## src/rtl/sm4_key_expand.sv

```systemverilog
// Iterative SM4 key schedule: one round key per clock into a 32x32 file.
// Optional SM4_KEYEXP_DEC_EN adds a 'dec' input that reverses the read index.
// Handshake: start is taken only in IDLE; rk_valid marks a one-cycle beat.

module sm4_sbox (
    input  logic [7:0] in_i,
    output logic [7:0] out_o
);
    localparam logic [7:0] SBOX [256] = '{
        8'hd6, 8'h90, 8'he9, 8'hfe, 8'hcc, 8'he1, 8'h3d, 8'hb7, 8'h16, 8'hb6, 8'h14, 8'hc2, 8'h28, 8'hfb, 8'h2c, 8'h05,
        8'h2b, 8'h67, 8'h9a, 8'h76, 8'h2a, 8'hbe, 8'h04, 8'hc3, 8'haa, 8'h44, 8'h13, 8'h26, 8'h49, 8'h86, 8'h06, 8'h99,
        8'h9c, 8'h42, 8'h50, 8'hf4, 8'h91, 8'hef, 8'h98, 8'h7a, 8'h33, 8'h54, 8'h0b, 8'h43, 8'hed, 8'hcf, 8'hac, 8'h62,
        8'he4, 8'hb3, 8'h1c, 8'ha9, 8'hc9, 8'h08, 8'he8, 8'h95, 8'h80, 8'hdf, 8'h94, 8'hfa, 8'h75, 8'h8f, 8'h3f, 8'ha6,
        8'h47, 8'h07, 8'ha7, 8'hfc, 8'hf3, 8'h73, 8'h17, 8'hba, 8'h83, 8'h59, 8'h3c, 8'h19, 8'he6, 8'h85, 8'h4f, 8'ha8,
        8'h68, 8'h6b, 8'h81, 8'hb2, 8'h71, 8'h64, 8'hda, 8'h8b, 8'hf8, 8'heb, 8'h0f, 8'h4b, 8'h70, 8'h56, 8'h9d, 8'h35,
        8'h1e, 8'h24, 8'h0e, 8'h5e, 8'h63, 8'h58, 8'hd1, 8'ha2, 8'h25, 8'h22, 8'h7c, 8'h3b, 8'h01, 8'h21, 8'h78, 8'h87,
        8'hd4, 8'h00, 8'h46, 8'h57, 8'h9f, 8'hd3, 8'h27, 8'h52, 8'h4c, 8'h36, 8'h02, 8'he7, 8'ha0, 8'hc4, 8'hc8, 8'h9e,
        8'hea, 8'hbf, 8'h8a, 8'hd2, 8'h40, 8'hc7, 8'h38, 8'hb5, 8'ha3, 8'hf7, 8'hf2, 8'hce, 8'hf9, 8'h61, 8'h15, 8'ha1,
        8'he0, 8'hae, 8'h5d, 8'ha4, 8'h9b, 8'h34, 8'h1a, 8'h55, 8'had, 8'h93, 8'h32, 8'h30, 8'hf5, 8'h8c, 8'hb1, 8'he3,
        8'h1d, 8'hf6, 8'he2, 8'h2e, 8'h82, 8'h66, 8'hca, 8'h60, 8'hc0, 8'h29, 8'h23, 8'hab, 8'h0d, 8'h53, 8'h4e, 8'h6f,
        8'hd5, 8'hdb, 8'h37, 8'h45, 8'hde, 8'hfd, 8'h8e, 8'h2f, 8'h03, 8'hff, 8'h6a, 8'h72, 8'h6d, 8'h6c, 8'h5b, 8'h51,
        8'h8d, 8'h1b, 8'haf, 8'h92, 8'hbb, 8'hdd, 8'hbc, 8'h7f, 8'h11, 8'hd9, 8'h5c, 8'h41, 8'h1f, 8'h10, 8'h5a, 8'hd8,
        8'h0a, 8'hc1, 8'h31, 8'h88, 8'ha5, 8'hcd, 8'h7b, 8'hbd, 8'h2d, 8'h74, 8'hd0, 8'h12, 8'hb8, 8'he5, 8'hb4, 8'hb0,
        8'h89, 8'h69, 8'h97, 8'h4a, 8'h0c, 8'h96, 8'h77, 8'h7e, 8'h65, 8'hb9, 8'hf1, 8'h09, 8'hc5, 8'h6e, 8'hc6, 8'h84,
        8'h18, 8'hf0, 8'h7d, 8'hec, 8'h3a, 8'hdc, 8'h4d, 8'h20, 8'h79, 8'hee, 8'h5f, 8'h3e, 8'hd7, 8'hcb, 8'h39, 8'h48
    };

    assign out_o = SBOX[in_i];
endmodule

module sm4_key_expand (
    input  logic         clk,
    input  logic         rst_n,
    input  logic         start,
    input  logic [127:0] MK,
`ifdef SM4_KEYEXP_DEC_EN
    input  logic         dec,
`endif
    output logic         busy,
    output logic         done,
    output logic         key_ready,
    output logic         rk_valid,
    output logic [4:0]   rk_idx,
    output logic [31:0]  rk_out,
    input  logic [4:0]   rd_addr,
    output logic [31:0]  rd_rk
);
    localparam logic [127:0] FK = 128'hA3B1BAC6_56AA3350_677D9197_B27022DC;

    typedef enum logic [1:0] {S_IDLE, S_RUN, S_DONE} state_t;

    state_t        state_q, state_d;
    logic [127:0]  k_q;
    logic [4:0]    cnt_q;
    logic          busy_q, done_q, key_ready_q, rk_valid_q;
    logic [4:0]    rk_idx_q;
    logic [31:0]   rk_out_q;
    logic [31:0]   file_q [32];

    logic          accept, last_round;
    logic [7:0]    ck_base;
    logic [31:0]   ck, t, tau, rk;

    assign accept     = (state_q == S_IDLE) && start;
    assign last_round = (state_q == S_RUN) && (cnt_q == 5'd31);

    // CK byte j of round i is 7*(4i+j) mod 256, so bytes step by 7 from 28*i.
    assign ck_base = {1'b0, cnt_q, 2'b00} * 8'd7;
    assign ck      = {ck_base, ck_base + 8'd7, ck_base + 8'd14, ck_base + 8'd21};
    assign t       = k_q[95:64] ^ k_q[63:32] ^ k_q[31:0] ^ ck;

    for (genvar g = 0; g < 4; g++) begin : g_sbox
        sm4_sbox u_sbox (
            .in_i  (t[31-8*g -: 8]),
            .out_o (tau[31-8*g -: 8])
        );
    end

    assign rk = k_q[127:96] ^ tau ^ {tau[18:0], tau[31:19]} ^ {tau[8:0], tau[31:9]};

    always_comb begin
        state_d = state_q;
        case (state_q)
            S_IDLE:  if (start) state_d = S_RUN;
            S_RUN:   if (cnt_q == 5'd31) state_d = S_DONE;
            S_DONE:  state_d = S_IDLE;
            default: state_d = S_IDLE;
        endcase
    end

    always_ff @(posedge clk or negedge rst_n) begin
        if (!rst_n) begin
            state_q     <= S_IDLE;
            k_q         <= '0;
            cnt_q       <= '0;
            busy_q      <= 1'b0;
            done_q      <= 1'b0;
            key_ready_q <= 1'b0;
            rk_valid_q  <= 1'b0;
            rk_idx_q    <= '0;
            rk_out_q    <= '0;
            for (int i = 0; i < 32; i++) file_q[i] <= '0;
        end else begin
            state_q    <= state_d;
            rk_valid_q <= (state_q == S_RUN);
            done_q     <= last_round;
            if (accept) begin
                k_q         <= MK ^ FK;
                cnt_q       <= '0;
                busy_q      <= 1'b1;
                key_ready_q <= 1'b0;
            end else if (state_q == S_RUN) begin
                file_q[cnt_q] <= rk;
                k_q           <= {k_q[95:0], rk};
                rk_out_q      <= rk;
                rk_idx_q      <= cnt_q;
                cnt_q         <= cnt_q + 5'd1;
                if (last_round) begin
                    busy_q      <= 1'b0;
                    key_ready_q <= 1'b1;
                end
            end
        end
    end

    assign busy      = busy_q;
    assign done      = done_q;
    assign key_ready = key_ready_q;
    assign rk_valid  = rk_valid_q;
    assign rk_idx    = rk_idx_q;
    assign rk_out    = rk_out_q;

`ifdef SM4_KEYEXP_DEC_EN
    // Reversed index lets decryption walk the same 0..31 address sequence.
    assign rd_rk = dec ? file_q[~rd_addr] : file_q[rd_addr];
`else
    assign rd_rk = file_q[rd_addr];
`endif
endmodule

```

## config.mk

```make
export PLATFORM = asap7
export DESIGN_NAME = sm4_key_expand
export DESIGN_NICKNAME = d
export VERILOG_FILES = /design/src/rtl/sm4_key_expand.sv
export SDC_FILE = /design/constraint.sdc
export NUM_CORES = 2
export LEC_CHECK = 0
export BUFFER_PORTS_ARGS = -buffer_cell BUFx4_ASAP7_75t_R
export CAP_MARGIN = 20
export CORE_MARGIN = 1
export CORE_UTILIZATION = 54
export CORNER = TC
export CTS_CLUSTER_SIZE = 16
export DETAILED_ROUTE_END_ITERATION = 10
export PLACE_DENSITY = 0.73
export SLEW_MARGIN = 20
export SYNTH_ARGS = -nofsm -noshare
export SYNTH_HDL_FRONTEND = slang
export SYNTH_SLANG_ARGS = --single-unit
```

## constraint.sdc

```tcl
# times in ps, capacitances in fF
create_clock -name clk -period 1290 [get_ports clk]
set_input_delay 258 -clock clk [delete_from_list [all_inputs] [get_ports clk]]
set_output_delay 258 -clock clk [all_outputs]
set_load 0.5 [all_outputs]
```

* Yosys cells after proc, flatten, opt, wreduce, memory -nomap -nowiden
Memories as Yosys holds them, arrays and structs flattened.
Index checks and enable logic that the tools add are counted.
** Word-level totals
- Bits in registers :: 1200
- Memory bits (read-only) :: 8192
- Input port bits :: 136
- Output and inout bits :: 73
- Logic and storage cells :: 111
- Memories :: 4
** Memory list
- (no name shown) :: depth 256, width 8, read ports 1, clocked after Yosys merged registers in 0, write ports 0, RTL line 28 : assign out_o = SBOX[in_i];
- (no name shown) :: depth 256, width 8, read ports 1, clocked after Yosys merged registers in 0, write ports 0, RTL line 28
- (no name shown) :: depth 256, width 8, read ports 1, clocked after Yosys merged registers in 0, write ports 0, RTL line 28
- (no name shown) :: depth 256, width 8, read ports 1, clocked after Yosys merged registers in 0, write ports 0, RTL line 28
** Cells by class
- Add/sub/neg operators :: 4
- Multipliers :: 1
- Order comparisons :: 7
- Eq/ne operators :: 4
- Mux-type cells :: 27
- Bitwise operators :: 14
- Reduce and logical (&&, ||, !) cells :: 9
** Operators by type and width (number)
- 1024-bit bitwise mux :: 1
- 128-bit two-way mux :: 2
- 32-bit bitwise XOR :: 6
- 32-bit binary-select mux with 5-bit select :: 1
- 32-bit demux with 5-bit select :: 1
- 32-bit two-way mux :: 3
- 8-bit two-way mux :: 8
- 64-bit NOT :: 1
- 9-bit greater-or-equal comparator, second input constant :: 4
- 8-bit NOT with 9-bit output :: 4
- 6-bit greater-or-equal comparator, second input constant :: 2
- 5-bit NOT with 6-bit output :: 2
- 5-bit two-way mux :: 2
- 8-bit by 3-bit adder with 8-bit output, second input constant :: 1
- 8-bit by 4-bit adder with 8-bit output, second input constant :: 1
- 8-bit by 5-bit adder with 8-bit output, second input constant :: 1
- 6-bit by 1-bit less-than comparator with 1-bit output, second input constant :: 1
- 5-bit by 3-bit multiplier with 6-bit output, second input constant :: 1
- 1-bit two-way mux :: 6
- 2-bit AND reduction :: 3
- 5-bit by 1-bit adder with 5-bit output, second input constant :: 1
- 5-bit equality test, second input constant :: 1
- 2-bit two-way mux :: 2
- 2-bit inequality test, second input constant :: 2
- 6 further kinds :: 9

* Logic depth before layout (Yosys ltp)
- Depth after elaboration :: 12
- Gate-level depth with buffers :: 22
- Depth with buffers taken out :: 17

* By module
A second synthesis with hierarchy kept.
** Unflattened totals
- Cell total of the unflattened synthesis :: 8523
- Area total of the unflattened synthesis :: 1147.461 sq um
** Modules (own cells, without submodules)
- sm4_key_expand :: times used 1, cells each 6467, area an instance 937.130 sq um, sequential area each 454.896 sq um
- sm4_sbox at g_sbox[1].u_sbox ... :: times used 3, cells each 513, area an instance 52.692 sq um, sequential area each 0.000 sq um
- sm4_sbox at g_sbox[0].u_sbox :: times used 1, cells each 517, area an instance 52.255 sq um, sequential area each 0.000 sq um

* Least setup slack after synthesis
OpenSTA, ideal clock, no wires.
- Path type :: register -> register
- Start point :: register cnt_q[2]
- End point :: register file_q[346] (netlist name)
- Setup time :: 18.8 ps
- Arrival :: 777.2 ps
- Required time :: 1271.2 ps
- Path slack :: 494.0 ps
- Cell stages (with the launch flop) :: 21
- Path buffers :: 6
- Period minus slack after synthesis :: 796.0 ps
- Path through :: DFFASRHQNx1 -> BUFx3 -> INVx1 -> BUFx2 -> FAx1 -> FAx1 -> BUFx2 -> XOR2x2 -> XNOR2x2 -> AO21x1 -> NAND2x1 -> BUFx3 -> BUFx2 -> AO32x1 -> AOI211x1 -> OA211x2 -> AOI21x1 -> XNOR2x2 -> XNOR2x2 -> BUFx3 -> OA21x2
** Between the ends
- Cells in the longest elaborated chain, start to end :: 10
- Elaborated cells between the ends (all ways) :: 26
** RTL lines
- start, declared :: RTL line 54 : logic [4:0] cnt_q;
- start signal, assigned :: RTL line 117 : cnt_q <= cnt_q + 5'd1;
- 5-bit by 3-bit multiplier with 6-bit output :: RTL line 68 : assign ck_base = {1'b0, cnt_q, 2'b00} * 8'd7;
- 8-bit by 4-bit adder with 8-bit output / 32-bit bitwise XOR (equally long branches) :: RTL line 69, 70
- 32-bit bitwise XOR / 8-bit NOT with 9-bit output (equally long branches) :: RTL line 70, 28
- 8-bit NOT with 9-bit output (not written as such) / memory read 256 x 8 bit (equally long branches)
- memory read 256 x 8 bit / 8-bit two-way mux (equally long branches)
- 8-bit two-way mux (not written as such) :: RTL line 28
- 8-bit two-way mux (not written as such) / 32-bit bitwise XOR (equally long branches) :: RTL line 28, 79
- 32-bit bitwise XOR (2 in series) :: RTL line 79 : assign rk = k_q[127:96] ^ tau ^ {tau[18:0], tau[31:19]} ^ {tau[8:0], tau[31:9]};
- 1024-bit bitwise mux * :: RTL line 113 : file_q[cnt_q] <= rk;
- end signal, assigned by index :: RTL line 113
- end, declared :: RTL line 58 : logic [31:0] file_q [32];
Mark *: on every way between the ends. The rest lies on a longest branch, timed or not. The select of a mux whose other input is x is not followed.
A chain may end at the register's enable or synchronous reset.

* Worst setup path after layout
- Start point :: input rd_addr[1]
- End point :: output rd_rk[4]
** Between the ends
- Cells in the longest elaborated chain, start to end :: 4
** RTL lines
- start, declared :: RTL line 45 : input logic [4:0] rd_addr,
- 5-bit NOT with 6-bit output (not written as such) :: RTL line 137 : assign rd_rk = file_q[rd_addr];
- 32-bit binary-select mux with 5-bit select :: RTL line 137
- 32-bit two-way mux (not written as such) (2 in series) :: RTL line 137
- end, declared :: RTL line 46 : output logic [31:0] rd_rk
No other way between the ends. The select of a mux whose other input is x is not followed.

==> flow_summary_export.csv <==
group,metric,value,unit
timing,setup_ws,264.2,ps
place,dpl.cell_count,9937,
route,top_layer,"M6",
layout,fillCellCount,10927,
logic_synthesis,synth_top_area_cell,"DFFASRHQNx1",
clock_tree,ctsLongestPathBuffers,3,
route,routedWlPerCell,3.192,um
layout,fin_cells,10053,
setup_path,critPathLaunchType,"input port",
route,wl_m3,15.51,mm
place,portBuffers,208,
route,wl_m2,10.05,mm
die,die_area,2357,sq um
layout,drive_gt1_share,27.74,%
setup_path,cp_slowest_stage_delay,82,ps
clock_tree,cts_setup_buffers,0,
grt,overflow,0,
min_path,hold_start,"k_q[117]$_DFFE_PN0P_",
place,place_congestion,0.6180,
logic_synthesis,synth_common_cells,"DFFASRHQNx1, NAND2x1, AO21x1",
route,drt_wl_total,32.09,mm
route,m4_wirelength,5.742,mm
setup_path,crit_arrival,768,ps
place,dp_hpwl,19.42,mm
route,initialDrtViolationCount,3051,
logic_synthesis,synth_warnings,1,
setup_path,crit_chain,"BUFx12 -> BUFx24 -> BUFx10 -> OA211x2 -> OR3x1 -> AND3x1 -> AO21x1 -> OA21x2 -> BUFx4",
clock_tree,cts_root_buf,"BUFx16f",
min_path,min_to,"k_q[117]$_DFFE_PN0P_",
setup_path,cp_slowest_cell,"OA211x2",
timing,clock.fmax,974.9,MHz
logic_synthesis,yosys-top-cells-area,"DFFASRHQNx1, NAND2x1, AO21x1, OA21x2, OA211x2",
logic_synthesis,synth-main-ff-cell,"DFFASRHQNx1",
timing,clock_skew,16.36,ps
timing,setup_viol,0,
clock_tree,cts_tree,"built",
logic_synthesis,ys_types,50,
setup_path,crit_path_max_fanout,144,
timing,fin_crit_sh,79.52,%
timing,setup-tns-final,0,ps
setup_path,end_kind,"primary output",
grt,grt_pass1_vias,77515,
die,die_y,48.55,um
route,final_antenna_net_count,0,
min_path,min_path_type,"reg2reg",
job,maxCapViolCount,0,
logic_synthesis,ys_seq_elements,1200,
clock_tree,cts_buffers,85,
timing,maxSlewViolCount,0,
timing,relSlewSlack,7.546,%
place,post_dp_cell_area,1201,sq um
outcome,status,"complete, no violations",
setup_path,rr_worst_depth,18,
die,core_area,2159,sq um
clock_tree,clk_pin_slew,14,ps
timing,fin_crit,1026,ps
clock_tree,clk_latency,109,ps
clock_tree,cts_resized,0,
route,via_per_inst,9.098,
logic_synthesis,synth_top_area_share,38.87,%
clock_tree,cts_hold_buf,0,
die,rows,172,
grt,gr-usage-all-layers,15.65,%
logic_synthesis,syn_inst,8884,
layout,nNetsFinal,9753,
die,die_w,48.55,um
setup_path,crit_type,"in2out",
route,vias,91467,
layout,postLayoutCellArea,1247,sq um
timing,worst_pin_slew,295.9,ps
timing,rsz0062_at_grt,"no",
die,pin_count,209,
clock_tree,h-tree-depth,3,
min_path,min_path_cells,1,
route,first_pass_iters,6,
logic_synthesis,synth_seq_area_share,38.87,%
grt,grt_max_degree,145,
die,initial_core_util,54.20,%
logic_synthesis,yosysMostFrequentCell,"DFFASRHQNx1",
logic_synthesis,syn-cell-area,1170,sq um
route,drc,0,
clock_tree,clock_sinks,1200,
timing,hold_viol,0,
logic_synthesis,avgSynthCellArea,0.1317,sq um
grt,grt_pass1_wl,46.97,mm
place,place_ws,319.7,ps
layout,diodes,0,
setup_path,worst_ep_required_time,1032,ps
setup_path,r2r-end,"file_q[781]$_DFFE_PN0P_",
layout,syn_to_final_growth,6.526,%
logic_synthesis,async_reset_ff_share,100.0,%
setup_path,r2r_setup_slack,286,ps
setup_path,regToRegStartpoint,"cnt_q[3]$_DFFE_PN0P_",
==> cell type report <==
class	count	area (sq um)	area share [%]
Clock buffer	89	37.38	2.999
Clock inverter	6	2.158	0.1731
Inverter	670	29.45	2.362
Multi-Input combinational cell	6108	617.4	49.52
Sequential cell	1200	454.9	36.49
Tap cell	431	12.57	1.008
Tie cell	1200	52.49	4.210
Timing Repair Buffer	349	40.34	3.236
==> cell families (layout without fill, tap and decap cells) <==
logic type	count (synthesis)	in the layout	share of synthesized area, %
buf+inv	1575	1114	8.372
compound gates	3185	3185	29.07
flops	1200	1200	38.87
simple gates	2673	2673	20.22
other cells	1	1200	0.003738
fa+ha+maj	8	8	0.1084
xor+xnor	242	242	3.360
==> per-layer routing <==
metal  up-vias  GRT usage, %
M4         676         4.914
M7           -             0
M5          30         2.461
M3        9572         31.67
M6           0             0
M2       50405         37.88
M1       30784             -
==> metrics by stage <==
stage	hold slack [ps]	utilization [%]
finish	59.09	57.74
global route	60.87	57.74
CTS	59.15	57.45
detailed placement	58.78	55.62
global placement	58.39	55.59
floorplan	56.23	-
==> state kept, by name (all words and copies together) (netlist names) <==
register and count:
k_q 128, rk_valid 1, state_q 2, file_q 1024, rk_idx 5, busy 1, key_ready 1, cnt_q 5
rk_out 32, done 1
==> worst max path at each step <==
stage	from	end	slack, ps	depth (start not counted)
5_1_grt	cnt_q[3]$_DFFE_PN0P_	file_q[781]$_DFFE_PN0P_	279	18
2_1_floorplan	cnt_q[2]$_DFFE_PN0P_	file_q[346]$_DFFE_PN0P_	494	20
4_1_cts	cnt_q[3]$_DFFE_PN0P_	file_q[781]$_DFFE_PN0P_	314	18
3_3_place_gp	rd_addr[3]	rd_rk[0]	308	7
3_5_place_dp	rd_addr[3]	rd_rk[0]	320	7
6_report	rd_addr[1]	rd_rk[4]	264	9
==> cell usage in the layout, fill, tap and decap left out, drive strengths merged, types with 62 or more instances in the layout <==
cell          n
AND2        390
INV         672
NAND2      1169
AO22         79
AO32        114
XNOR2       180
BUF         438
AOI22       109
OA21        902
TIEHI      1200
AO221        99
XOR2         62
AND3        270
AO21       1093
DFFASRHQN  1200
OA211       609
NOR2        299
OR3         398
==> worst max-delay path: cells and delay by family <==
family	cells	cell delay (ps)
buffers and inverters	4	178
AND/OR/NAND/NOR	2	50
AO/OA/AOI/OAI	3	137
Power is left out: the tool's default activity adds up to more than one toggle a clock period on the data nets, which glitch-free logic cannot reach.
